### config.mk
export PLATFORM = asap7
export DESIGN_NAME = controlador_botoes
export DESIGN_NICKNAME = d
export VERILOG_FILES = /design/src/rtl/controlador_botoes_pkg.sv /design/src/rtl/controlador_botoes_debounce_botao.sv /design/src/rtl/controlador_botoes.sv
export SDC_FILE = /design/constraint.sdc
export NUM_CORES = 1
export LEC_CHECK = 0
export ABC_CLOCK_PERIOD_IN_PS = 298
export BUFFER_PORTS_ARGS = -buffer_cell BUFx2_ASAP7_75t_R
export CORE_MARGIN = 0.5
export CORE_UTILIZATION = 55
export CORNER = BC
export DETAILED_ROUTE_END_ITERATION = 12
export GPL_TIMING_DRIVEN = 0
export HOLD_SLACK_MARGIN = 5.0
export PLACE_DENSITY = 0.85
export REMOVE_ABC_BUFFERS = 1
export SLEW_MARGIN = 20
export SYNTH_ARGS = -nofsm -noshare
export SYNTH_HDL_FRONTEND = slang
export SYNTH_HIERARCHICAL = 1
export SYNTH_MINIMUM_KEEP_SIZE = 0
export SYNTH_SLANG_ARGS = --single-unit
### constraint.sdc
# times in ps, capacitances in fF
create_clock -name clk -period 298 [get_ports clk]
set_input_delay 0 -clock clk [delete_from_list [all_inputs] [get_ports clk]]
set_output_delay 0 -clock clk [all_outputs]
set_load 2 [all_outputs]
### src/rtl/controlador_botoes_pkg.sv
// Shared definitions for the button front-end.
// - Button codes as presented on S (B3 highest priority, encoded 00).
// - Debouncer state enumeration.
// - prio_code: fixed-priority encoder from a pending vector to a button code.
package controlador_botoes_pkg;

    localparam logic [1:0] COD_B3 = 2'b00;
    localparam logic [1:0] COD_B2 = 2'b01;
    localparam logic [1:0] COD_B1 = 2'b10;
    localparam logic [1:0] COD_B0 = 2'b11;

    typedef enum logic [1:0] {
        STABLE_LO,
        CHECK_HI,
        STABLE_HI,
        CHECK_LO
    } deb_state_t;

    // Highest set bit wins; B3 > B2 > B1 > B0. Result is don't-care when p == 0.
    function automatic logic [1:0] prio_code(input logic [3:0] p);
        if (p[3]) begin
            return COD_B3;
        end else if (p[2]) begin
            return COD_B2;
        end else if (p[1]) begin
            return COD_B1;
        end else begin
            return COD_B0;
        end
    endfunction

endpackage

### src/rtl/controlador_botoes_debounce_botao.sv
// debounce_botao: one button channel.
// Raw asynchronous level -> 2-FF synchroniser -> debounce FSM -> one-cycle press pulse.
// Ports:
//   clk    system clock
//   reset  synchronous, active-high
//   raw    raw button level (asynchronous)
//   press  registered one-cycle pulse when the debounced level goes high
module debounce_botao
    import controlador_botoes_pkg::*;
#(
    parameter int unsigned DEBOUNCE_CYCLES = 4
) (
    input  logic clk,
    input  logic reset,
    input  logic raw,
    output logic press
);

    localparam int unsigned CNT_W = $clog2(DEBOUNCE_CYCLES + 1);
    localparam logic [CNT_W-1:0] CNT_ONE = CNT_W'(1);
    localparam logic [CNT_W-1:0] CNT_MAX = CNT_W'(DEBOUNCE_CYCLES);

    logic             sync1;
    logic             sync2;
    deb_state_t       state;
    deb_state_t       state_next;
    logic [CNT_W-1:0] cnt;
    logic [CNT_W-1:0] cnt_next;
    logic             press_next;

    // State register (also holds synchroniser, counter and press pulse)
    always_ff @(posedge clk) begin
        if (reset) begin
            sync1 <= 1'b0;
            sync2 <= 1'b0;
            state <= STABLE_LO;
            cnt   <= '0;
            press <= 1'b0;
        end else begin
            sync1 <= raw;
            sync2 <= sync1;
            state <= state_next;
            cnt   <= cnt_next;
            press <= press_next;
        end
    end

    // Next-state logic. The first differing sample already counts as 1, so
    // with DEBOUNCE_CYCLES == 1 a STABLE state flips directly.
    always_comb begin
        state_next = state;
        cnt_next   = cnt;
        unique case (state)
            STABLE_LO: begin
                if (sync2) begin
                    if (CNT_ONE == CNT_MAX) begin
                        state_next = STABLE_HI;
                        cnt_next   = '0;
                    end else begin
                        state_next = CHECK_HI;
                        cnt_next   = CNT_ONE;
                    end
                end
            end
            CHECK_HI: begin
                if (sync2) begin
                    if (cnt + CNT_ONE == CNT_MAX) begin
                        state_next = STABLE_HI;
                        cnt_next   = '0;
                    end else begin
                        cnt_next = cnt + CNT_ONE;
                    end
                end else begin
                    state_next = STABLE_LO;
                    cnt_next   = '0;
                end
            end
            STABLE_HI: begin
                if (!sync2) begin
                    if (CNT_ONE == CNT_MAX) begin
                        state_next = STABLE_LO;
                        cnt_next   = '0;
                    end else begin
                        state_next = CHECK_LO;
                        cnt_next   = CNT_ONE;
                    end
                end
            end
            CHECK_LO: begin
                if (!sync2) begin
                    if (cnt + CNT_ONE == CNT_MAX) begin
                        state_next = STABLE_LO;
                        cnt_next   = '0;
                    end else begin
                        cnt_next = cnt + CNT_ONE;
                    end
                end else begin
                    state_next = STABLE_HI;
                    cnt_next   = '0;
                end
            end
        endcase
    end

    // Press only on entry to STABLE_HI from the low side; CHECK_LO -> STABLE_HI
    // is an aborted release and must not produce an event.
    always_comb begin
        press_next = (state_next == STABLE_HI) && ((state == STABLE_LO) || (state == CHECK_HI));
    end

endmodule

### src/rtl/controlador_botoes.sv
// controlador_botoes: four-button input front-end.
// Debounces each button, converts presses to events, arbitrates them with fixed
// priority into a FIFO of 2-bit codes, and presents the head via valid/ready.
// Ports:
//   clk       system clock
//   reset     synchronous, active-high
//   B[3:0]    raw button levels (active-high, asynchronous)
//   S[1:0]    code at FIFO head (00 when empty)
//   valid     S holds a queued press
//   ready     consumer accepts S when valid & ready
//   overflow  sticky: a press event was dropped
//   pending   per-button press waiting for a FIFO slot
module controlador_botoes
    import controlador_botoes_pkg::*;
#(
    parameter int unsigned DEBOUNCE_CYCLES = 4,
    parameter int unsigned FIFO_DEPTH      = 4
) (
    input  logic       clk,
    input  logic       reset,
    input  logic [3:0] B,
    output logic [1:0] S,
    output logic       valid,
    input  logic       ready,
    output logic       overflow,
    output logic [3:0] pending
);

    localparam int unsigned PTR_W = $clog2(FIFO_DEPTH);
    localparam int unsigned CNT_W = $clog2(FIFO_DEPTH + 1);

    logic [3:0]       press;
    logic [1:0]       mem [FIFO_DEPTH];
    logic [PTR_W-1:0] wr_ptr;
    logic [PTR_W-1:0] rd_ptr;
    logic [CNT_W-1:0] count;
    logic             pop;
    logic             push;
    logic             can_accept;
    logic [1:0]       grant_code;
    logic [3:0]       grant;

    for (genvar i = 0; i < 4; i++) begin : g_deb
        debounce_botao #(
            .DEBOUNCE_CYCLES(DEBOUNCE_CYCLES)
        ) u_deb (
            .clk  (clk),
            .reset(reset),
            .raw  (B[i]),
            .press(press[i])
        );
    end

    // A full FIFO still accepts when the head leaves in the same cycle.
    always_comb begin
        pop        = (count != '0) && ready;
        can_accept = (count != CNT_W'(FIFO_DEPTH)) || pop;
        push       = (pending != 4'b0000) && can_accept;
        grant_code = prio_code(pending);
        // Code 00 maps to bit 3, code 11 to bit 0.
        grant      = push ? (4'b0001 << (2'd3 - grant_code)) : 4'b0000;
    end

    always_ff @(posedge clk) begin
        if (reset) begin
            pending  <= 4'b0000;
            overflow <= 1'b0;
            wr_ptr   <= '0;
            rd_ptr   <= '0;
            count    <= '0;
        end else begin
            // A bit granted this cycle may be re-armed by a simultaneous press.
            pending <= (pending & ~grant) | press;
            if ((press & pending & ~grant) != 4'b0000) begin
                overflow <= 1'b1;
            end
            if (push) begin
                wr_ptr <= wr_ptr + PTR_W'(1);
            end
            if (pop) begin
                rd_ptr <= rd_ptr + PTR_W'(1);
            end
            if (push && !pop) begin
                count <= count + CNT_W'(1);
            end else if (pop && !push) begin
                count <= count - CNT_W'(1);
            end
        end
    end

    // Storage needs no reset; the occupancy count qualifies it.
    always_ff @(posedge clk) begin
        if (push && !reset) begin
            mem[wr_ptr] <= grant_code;
        end
    end

    assign valid = (count != '0);
    assign S     = valid ? mem[rd_ptr] : COD_B3;

endmodule
==> load_flow_metrics.sql, run 1 <==
INSERT INTO impl_metrics (metric_group, metric, value, unit) VALUES
('outcome', 'status', 'complete, no violations', ''),
('sta', 'achievable_clock_frequency', '3.92', 'GHz'),
('worst_setup_path', 'critPathTopFamily', 'compound AO/OA/AOI/OAI gates', ''),
('worst_setup_path', 'arrival', '290', 'ps'),
('drt', 'detail_route.iter0.violations', '28', ''),
('final_layout', 'fin_util', '0.628', ''),
('hold_path', 'min_path_cells', '3', ''),
('worst_setup_path', 'critical_path.cell_chain', 'AND4x1, AOI221x1, INVx1, FAx1, AND3x1, OA33x2, AOI21x1, BUFx2', ''),
('clock_network', 'post_cts_setup_buffer_count', '0', ''),
('clock_network', 'post_cts_resize_count', '0', ''),
('synthesis', 'synthDominantAreaCellType', 'DFFHQNx1', ''),
('power_and_ir_drop', 'cell_leakage_power', '25.5', 'nW'),
('sta', 'finalHoldViolCount', '0', ''),
('worst_setup_path', 'rr_endpoint', 'count[2]', ''),
('synthesis', 'synthesized_instance_count', '262', ''),
('worst_setup_path', 'critical_path.startpoint', 'pending[3]', ''),
('global_routing', 'vias_in_the_first_global_route', '2265', ''),
('synthesis', 'netlist_top_cells_area', 'DFFHQNx1 43%, INVx1 4.8%, AND3x1 4.6%', ''),
('worst_setup_path', 'reg2reg_depth', '8', ''),
('floorplan', 'initial_standard_cell_utilization_of_the_core', '0.556', ''),
('sta', 'timing.final.crit_share', '0.857', ''),
('synthesis', 'synth.cell_area', '36.5', 'um^2'),
('power_and_ir_drop', 'vdd.ir_drop.worst', '0.00383', 'V'),
('hold_path', 'hold_path.class', 'input port to flip-flop', ''),
('clock_network', 'clkTransAtPathRegs', '36', 'ps'),
('drt', 'drtAntennaViolNets', '0', ''),
('placement', 'finalWeightedCongestion', '0.531', ''),
('final_layout', 'antenna_cells', '0', ''),
('sta', 'period_minus_slack', '255', 'ps'),
('synthesis', 'synth_warnings', '36', ''),
('synthesis', 'synth-async-reset-ratio', '0', ''),
('floorplan', 'chipHeight', '9.15', 'um'),
('drt', 'vias', '2331', ''),
('sta', 'grt_setup_unrepaired', 'no', ''),
('final_layout', 'area_growth', '12.9', '%'),
('final_layout', 'layout_common_cells', '54 x DFFHQNx1, 40 x INVx1, 40 x BUFx2, 19 x AND3x1, 16 x AND2x2', ''),
('placement', 'hpwl', '365', 'um'),
('floorplan', 'design.die.area', '83.6', 'um^2'),
('global_routing', 'grt_use_total', '0.0787', ''),
('sta', 'timing.final.setup_violations', '0', ''),
('clock_network', 'cts_tree', 'done', ''),
('sta', 'timing.setup.tns', '0', 'ps'),
('synthesis', 'synth_seq_cells', '54', ''),
('floorplan', 'die_w', '9.15', 'um'),
('sta', 'timing.slew.headroom', '0.623', ''),
('worst_setup_path', 'worstSetupEndpoint', 'count[2]', ''),
('drt', 'via_density', '6.55', ''),
('worst_setup_path', 'critical_path.slowest_cell', 'DFFHQNx1', ''),
('worst_setup_path', 'start_kind', 'flip-flop', ''),
('synthesis', 'synth.top_cell.area_share', '0.431', ''),
('placement', 'portBuffers', '14', ''),
('worst_setup_path', 'worstReg2RegStart', 'pending[3]', ''),
('worst_setup_path', 'timing.critical_path.to_type', 'flip-flop', ''),
('drt', 'drcViolationCount', '0', ''),
('global_routing', 'overflow_left_after_global_routing', '0', ''),
('floorplan', 'placement_rows', '30', ''),
('clock_network', 'clk_root_buffer_cell', 'BUFx2', ''),
('power_and_ir_drop', 'cellPowerDensity', '15000', 'nW/um^2'),
('worst_setup_path', 'critical_path_class', 'flip-flop to flip-flop', ''),
('global_routing', 'grt_start_max_net_pins', '31', ''),
('worst_setup_path', 'timing.critical_path.required', '333', 'ps'),
('final_layout', 'commonest_non_fill_non_tap_cell_in_the_layout', 'DFFHQNx1', ''),
('drt', 'detail_route.first_pass.iterations', '2', ''),
('sta', 'fin_skew', '4.56', 'ps'),
('synthesis', 'syn_avg_cell_area', '0.139', 'um^2'),
('worst_setup_path', 'r2r_setup_slack', '43', 'ps'),
('global_routing', 'wire_length_of_the_first_global_routing_pass', '890', 'um'),
('synthesis', 'synth_sequential_area_ratio', '0.431', ''),
('sta', 'finalMaxSlewViolations', '0', ''),
('sta', 'worst_pin_slew', '121', 'ps'),
('worst_setup_path', 'crit_fanout', '8', '');
## flip-flops by register name (all words and copies together) (netlist names), named ones only
register	count
mem	8
count	3
g_deb.u_deb/cnt	12
g_deb.u_deb/sync1	4
overflow	1
wr_ptr	2
rd_ptr	2
g_deb.u_deb/state	8
g_deb.u_deb/press	4
pending	4
g_deb.u_deb/sync2	4
## synth_stat cells, drive strengths merged, types with 4 or more instances
cell and n:
AND2 17, OA211 12, XNOR2 7, AND4 13, INV 40, OAI21 7, DFFHQN 54, AO21 6
AND3 19, AND5 4, XOR2 8, OA21 9, AOI21 9, OR4 7, OR3 6, NOR2 13
AOI211 9, NAND2 6, BUF 8
## worst min-delay path by stage
stage	from	slack, ps	endpoint
floorplan	reset	-5	count[0]
global placement	B[3]	15	g_deb[3].u_deb/sync1
detailed placement	B[1]	15	g_deb[1].u_deb/sync1
CTS	reset	7	g_deb[3].u_deb/sync2
global route	reset	7	g_deb[0].u_deb/sync2
finish	reset	6	g_deb[3].u_deb/sync2
## metrics by stage
stage	std cells	setup slack, ps	power [mW]	hold slack (ps)	instance area (um^2)
4_1_cts	356	45.4	0.618	6.81	41.2
3_5_place_dp	328	63.4	0.419	15.0	38.4
3_3_place_gp	328	65.1	0.418	14.9	38.4
6_report	356	42.6	0.616	6.11	41.2
5_1_grt	356	33.5	0.630	7.24	41.2
2_1_floorplan	254	71.1	0.398	-5.27	35.6
## layer usage
layer,global-route usage,share of wire,vias to the layer above,wire length [um]
M1,-,-,967,-
M7,0,0,-,0
M5,0.0230,0.020,0,10
M2,0.165,0.41,1267,206
M3,0.165,0.51,86,258
M4,0.0274,0.061,11,31
M6,0,0,0,0
## cell type report
| type | count | area [um^2] |
|---|---|---|
| fill | 306 | 24.4 |
| multi-input combinational | 160 | 18.2 |
| sequential | 54 | 15.7 |
| timing repair buffer | 35 | 2.55 |
| inverter | 40 | 1.75 |
| tap | 60 | 1.75 |
| clock buffer | 7 | 1.24 |
## logic make-up (layout without fill, tap and decap cells)
logic type | count (synthesis) | count (layout) | share of synthesized area
xor gates and xnor gates | 15 | 15 | 0.0659
AOI/OAI and AO/OA | 57 | 57 | 0.195
and+or+nand+nor | 87 | 87 | 0.231
adders and majority gates | 1 | 1 | 0.00559
DFF | 54 | 54 | 0.431
buffers and inverters | 48 | 82 | 0.0711
## where the power goes
part,switching [mW],internal [mW],total [mW]
logic,0.0517,0.0608,0.113
clock network,0.0872,0.113,0.200
registers,0.0157,0.288,0.303
## worst register-to-register path, stage delays in order (launching register included)
cell	delay, ps
DFFHQNx1	48
AND4x1	43
AOI221x1	37
INVx1	20
FAx1	29
AND3x1	19
OA33x2	26
AOI21x1	9
BUFx2	17
(Power assumes the default switching activity.)
==> run 2: changes to the inputs <==
PLACE_DENSITY = 0.75   (was 0.85)
SYNTH_HIERARCHICAL = not set   (was 1)
SYNTH_MINIMUM_KEEP_SIZE = not set   (was 0)
==> load_flow_metrics.sql, run 2 <==
INSERT INTO impl_metrics (metric_group, metric, value, unit) VALUES
('power_and_ir_drop', 'internal_power', '0.426', 'mW'),
('final_layout', 'area_growth', '11.3', '%'),
('synthesis', 'synthDominantAreaCellType', 'DFFHQNx1', ''),
('global_routing', 'vias_in_the_first_global_route', '2067', ''),
('sta', 'achievable_clock_frequency', '4.17', 'GHz'),
('worst_setup_path', 'timing.critical_path.required', '336', 'ps'),
('final_layout', 'largest_register_ff_count', '12', ''),
('final_layout', 'layout_common_cells', '54 x DFFHQNx1, 45 x INVx1, 41 x BUFx2, 17 x OA211x2, 15 x NAND2x1', ''),
('sta', 'timing.slew.headroom', '0.566', ''),
('final_layout', 'fin_util', '0.633', ''),
('drt', 'drtAntennaViolNets', '0', ''),
('sta', 'worst_pin_slew', '139', 'ps'),
('worst_setup_path', 'critical_path_class', 'flip-flop to flip-flop', ''),
('final_layout', 'regArea', '15.7', 'um^2'),
('sta', 'finalMaxSlewViolations', '0', ''),
('worst_setup_path', 'critical_path.cell_chain', 'NAND3x2, AOI221x1, INVx3, FAx1, INVx1, AO31x2, OA211x2, OA21x2', ''),
('clock_network', 'bufs_on_longest_clock_path', '2', ''),
('drt', 'via_density', '6.29', ''),
('worst_setup_path', 'worst-path-buf-inv', '2', ''),
('final_layout', 'antenna_cells', '0', ''),
('drt', 'detail_route.first_pass.iterations', '3', ''),
('final_layout', 'largest_register_by_flop_count', 'g_deb.u_deb.cnt', ''),
('worst_setup_path', 'cp_slowest_stage_delay', '61', 'ps'),
('placement', 'dp.cells', '325', ''),
('final_layout', 'fillCellCount', '324', ''),
('clock_network', 'clk_root_buffer_cell', 'BUFx2', ''),
('global_routing', 'grt_start_max_net_pins', '32', ''),
('synthesis', 'synth_most_common_cell', 'DFFHQNx1', ''),
('synthesis', 'synth_sequential_area_ratio', '0.443', ''),
('synthesis', 'syn_avg_cell_area', '0.135', 'um^2'),
('sta', 'timing.final.crit_share', '0.804', ''),
('hold_path', 'min-delay-start', 'reset', ''),
('sta', 'grt_setup_unrepaired', 'no', ''),
('power_and_ir_drop', 'vdd.ir_drop.worst', '0.00338', 'V'),
('power_and_ir_drop', 'cell_leakage_power', '23.6', 'nW'),
('drt', 'detail_route.iter0.violations', '44', ''),
('placement', 'finalWeightedCongestion', '0.528', ''),
('power_and_ir_drop', 'cellPowerDensity', '15700', 'nW/um^2'),
('global_routing', 'overflow_left_after_global_routing', '0', ''),
('worst_setup_path', 'worstReg2RegStart', 'count[2]', ''),
('global_routing', 'grt_use_total', '0.0774', ''),
('synthesis', 'synth_top_flop_cell', 'DFFHQNx1', ''),
('power_and_ir_drop', 'seqPwrFrac', '0.518', ''),
('drt', 'detail_route.wirelength', '464', 'um'),
('power_and_ir_drop', 'net-switching-power', '0.195', 'mW'),
('drt', 'avgRoutedWirePerCell', '1.31', 'um'),
('floorplan', 'design.die.area', '81.8', 'um^2'),
('power_and_ir_drop', 'power.switching_fraction', '0.314', ''),
('clock_network', 'clk-insertion-delay-late', '43', 'ps'),
('placement', 'hpwl', '316', 'um'),
('sta', 'worst_hold_slack', '10.1', 'ps'),
('clock_network', 'cts_tree', 'done', ''),
('power_and_ir_drop', 'power.share.clock', '0.197', ''),
('sta', 'finalHoldViolCount', '0', ''),
('placement', 'portBuffers', '14', ''),
('clock_network', 'post_cts_setup_buffer_count', '0', ''),
('clock_network', 'clkTransAtPathRegs', '35', 'ps'),
('synthesis', 'synth_top_cells_by_count', '54 x DFFHQNx1, 45 x INVx1, 17 x OA211x2', ''),
('final_layout', 'layout_top_registers', 'g_deb.u_deb.cnt x12, g_deb.u_deb.state x8, mem x8', ''),
('floorplan', 'die_w', '9.04', 'um'),
('floorplan', 'placement_rows', '29', ''),
('worst_setup_path', 'arrival', '277', 'ps'),
('synthesis', 'synth_seq_cells', '54', ''),
('clock_network', 'number_of_sinks_handled_by_clock_tree_synthesis', '54', ''),
('final_layout', 'drive_gt1_frac', '0.327', ''),
('worst_setup_path', 'start_kind', 'flip-flop', ''),
('flow_run', 'timing.max_cap.violations', '0', ''),
('sta', 'period_minus_slack', '240', 'ps'),
('worst_setup_path', 'critical_path.startpoint', 'count[2]', ''),
('floorplan', 'boundaryPins', '15', ''),
('power_and_ir_drop', 'totalPowerFinal', '0.621', 'mW'),
('floorplan', 'initial_standard_cell_utilization_of_the_core', '0.568', ''),
('floorplan', 'placeableCoreArea', '62.6', 'um^2'),
('power_and_ir_drop', 'comb_power_share', '0.285', ''),
('synthesis', 'synth.top_cell.area_share', '0.443', ''),
('clock_network', 'tritoncts.num_buffers', '5', ''),
('final_layout', 'num-nets-final', '304', ''),
('synthesis', 'synth_warnings', '1', ''),
('synthesis', 'synthesized_instance_count', '264', ''),
('sta', 'timing.final.setup_violations', '0', ''),
('sta', 'timing.setup.tns', '0', 'ps'),
('hold_path', 'hold_path.class', 'input port to flip-flop', ''),
('worst_setup_path', 'timing.critical_path.to_type', 'flip-flop', ''),
('worst_setup_path', 'critical_path.slowest_cell', 'DFFHQNx1', ''),
('floorplan', 'chipHeight', '9.04', 'um'),
('drt', 'vias', '2232', ''),
('outcome', 'status', 'complete, no violations', ''),
('synthesis', 'synth-async-reset-ratio', '0', ''),
('sta', 'fin_skew', '4.64', 'ps'),
('worst_setup_path', 'critPathTopFamily', 'compound AO/OA/AOI/OAI gates', ''),
('final_layout', 'final-instance-count-excl-fill', '355', ''),
('worst_setup_path', 'crit_fanout', '9', ''),
('final_layout', 'commonest_non_fill_non_tap_cell_in_the_layout', 'DFFHQNx1', ''),
('global_routing', 'wire_length_of_the_first_global_routing_pass', '799', 'um'),
('synthesis', 'synth_cell_types', '36', ''),
('drt', 'drcViolationCount', '0', ''),
('clock_network', 'cts_htree_levels', '2', ''),
('synthesis', 'synth.cell_area', '35.6', 'um^2'),
('final_layout', 'multi_input_area', '16.9', 'um^2'),
('synthesis', 'netlist_top_cells_area', 'DFFHQNx1 44%, OA211x2 5.6%, INVx1 5.5%', '');
## run 2: power groups by stage
stage | Sequential, mW | Clock (mW) | Combinational [mW]
after floorplan | 0.330 | 0 | 0.142
after global placement | 0.332 | 0 | 0.168
after detailed placement | 0.332 | 0 | 0.170
after CTS | 0.321 | 0.125 | 0.178
after global routing | 0.323 | 0.130 | 0.186
final | 0.321 | 0.122 | 0.177
## run 2: layer usage
| layer | global-route usage | routed length (um) | vias up |
|---|---|---|---|
| M3 | 0.159 | 235 | 73 |
| M2 | 0.168 | 191 | 1190 |
| M7 | 0 | 0 | - |
| M6 | 0 | 0 | 0 |
| M5 | 0.0240 | 8 | 0 |
| M1 | - | - | 956 |
| M4 | 0.0256 | 28 | 13 |
## run 2: timing repair
action / in CTS / in global routing
hold endpoints to repair: 22 / 0
hold buffers: 22 / 0
gates resized for setup: 0 / 0
endpoints found under the setup margin: 0 / 0
## run 2: cells by family (layout without fill, tap and decap cells)
| kind of cell | after synthesis | after routing | share of synthesized area |
|---|---|---|---|
| AOI/OAI and AO/OA | 61 | 61 | 0.204 |
| xor gates and xnor gates | 8 | 8 | 0.0361 |
| adders and majority gates | 1 | 1 | 0.00574 |
| buffers and inverters | 57 | 90 | 0.0836 |
| DFF | 54 | 54 | 0.443 |
| and+or+nand+nor | 83 | 83 | 0.228 |
## run 2: cell type report
| cell class | count | share of cell area |
|---|---|---|
| inverter | 46 | 0.0516 |
| clock buffer | 6 | 0.0122 |
| multi-input combinational | 153 | 0.426 |
| clock inverter | 2 | 0.00368 |
| tap | 58 | 0.0427 |
| sequential | 54 | 0.398 |
| timing repair buffer | 36 | 0.0663 |
## run 2: worst paths after layout
kind	endpoint	slack, ps	depth (start not counted)
setup / recovery	count[2]	58	8
hold / removal	flip-flop	10	4
setup reg to reg	count[2]	58	8
hold reg to reg	g_deb[3].u_deb.sync2	32	1
## run 2: worst register-to-register path, stage delays in order, from the launching register on
cell and delay [ps]:
DFFHQNx1 61, NAND3x2 31, AOI221x1 35, INVx3 16, FAx1 22, INVx1 16, AO31x2 20, OA211x2 19
OA21x2 15
## run 2: stage by stage
stage / setup slack [ps] / area [um^2]
final: 58.4 / 39.6
after global routing: 50.7 / 39.6
after CTS: 59.7 / 39.6
after detailed placement: 57.9 / 37.4
after global placement: 60.3 / 37.4
after floorplan: 68.1 / 34.6
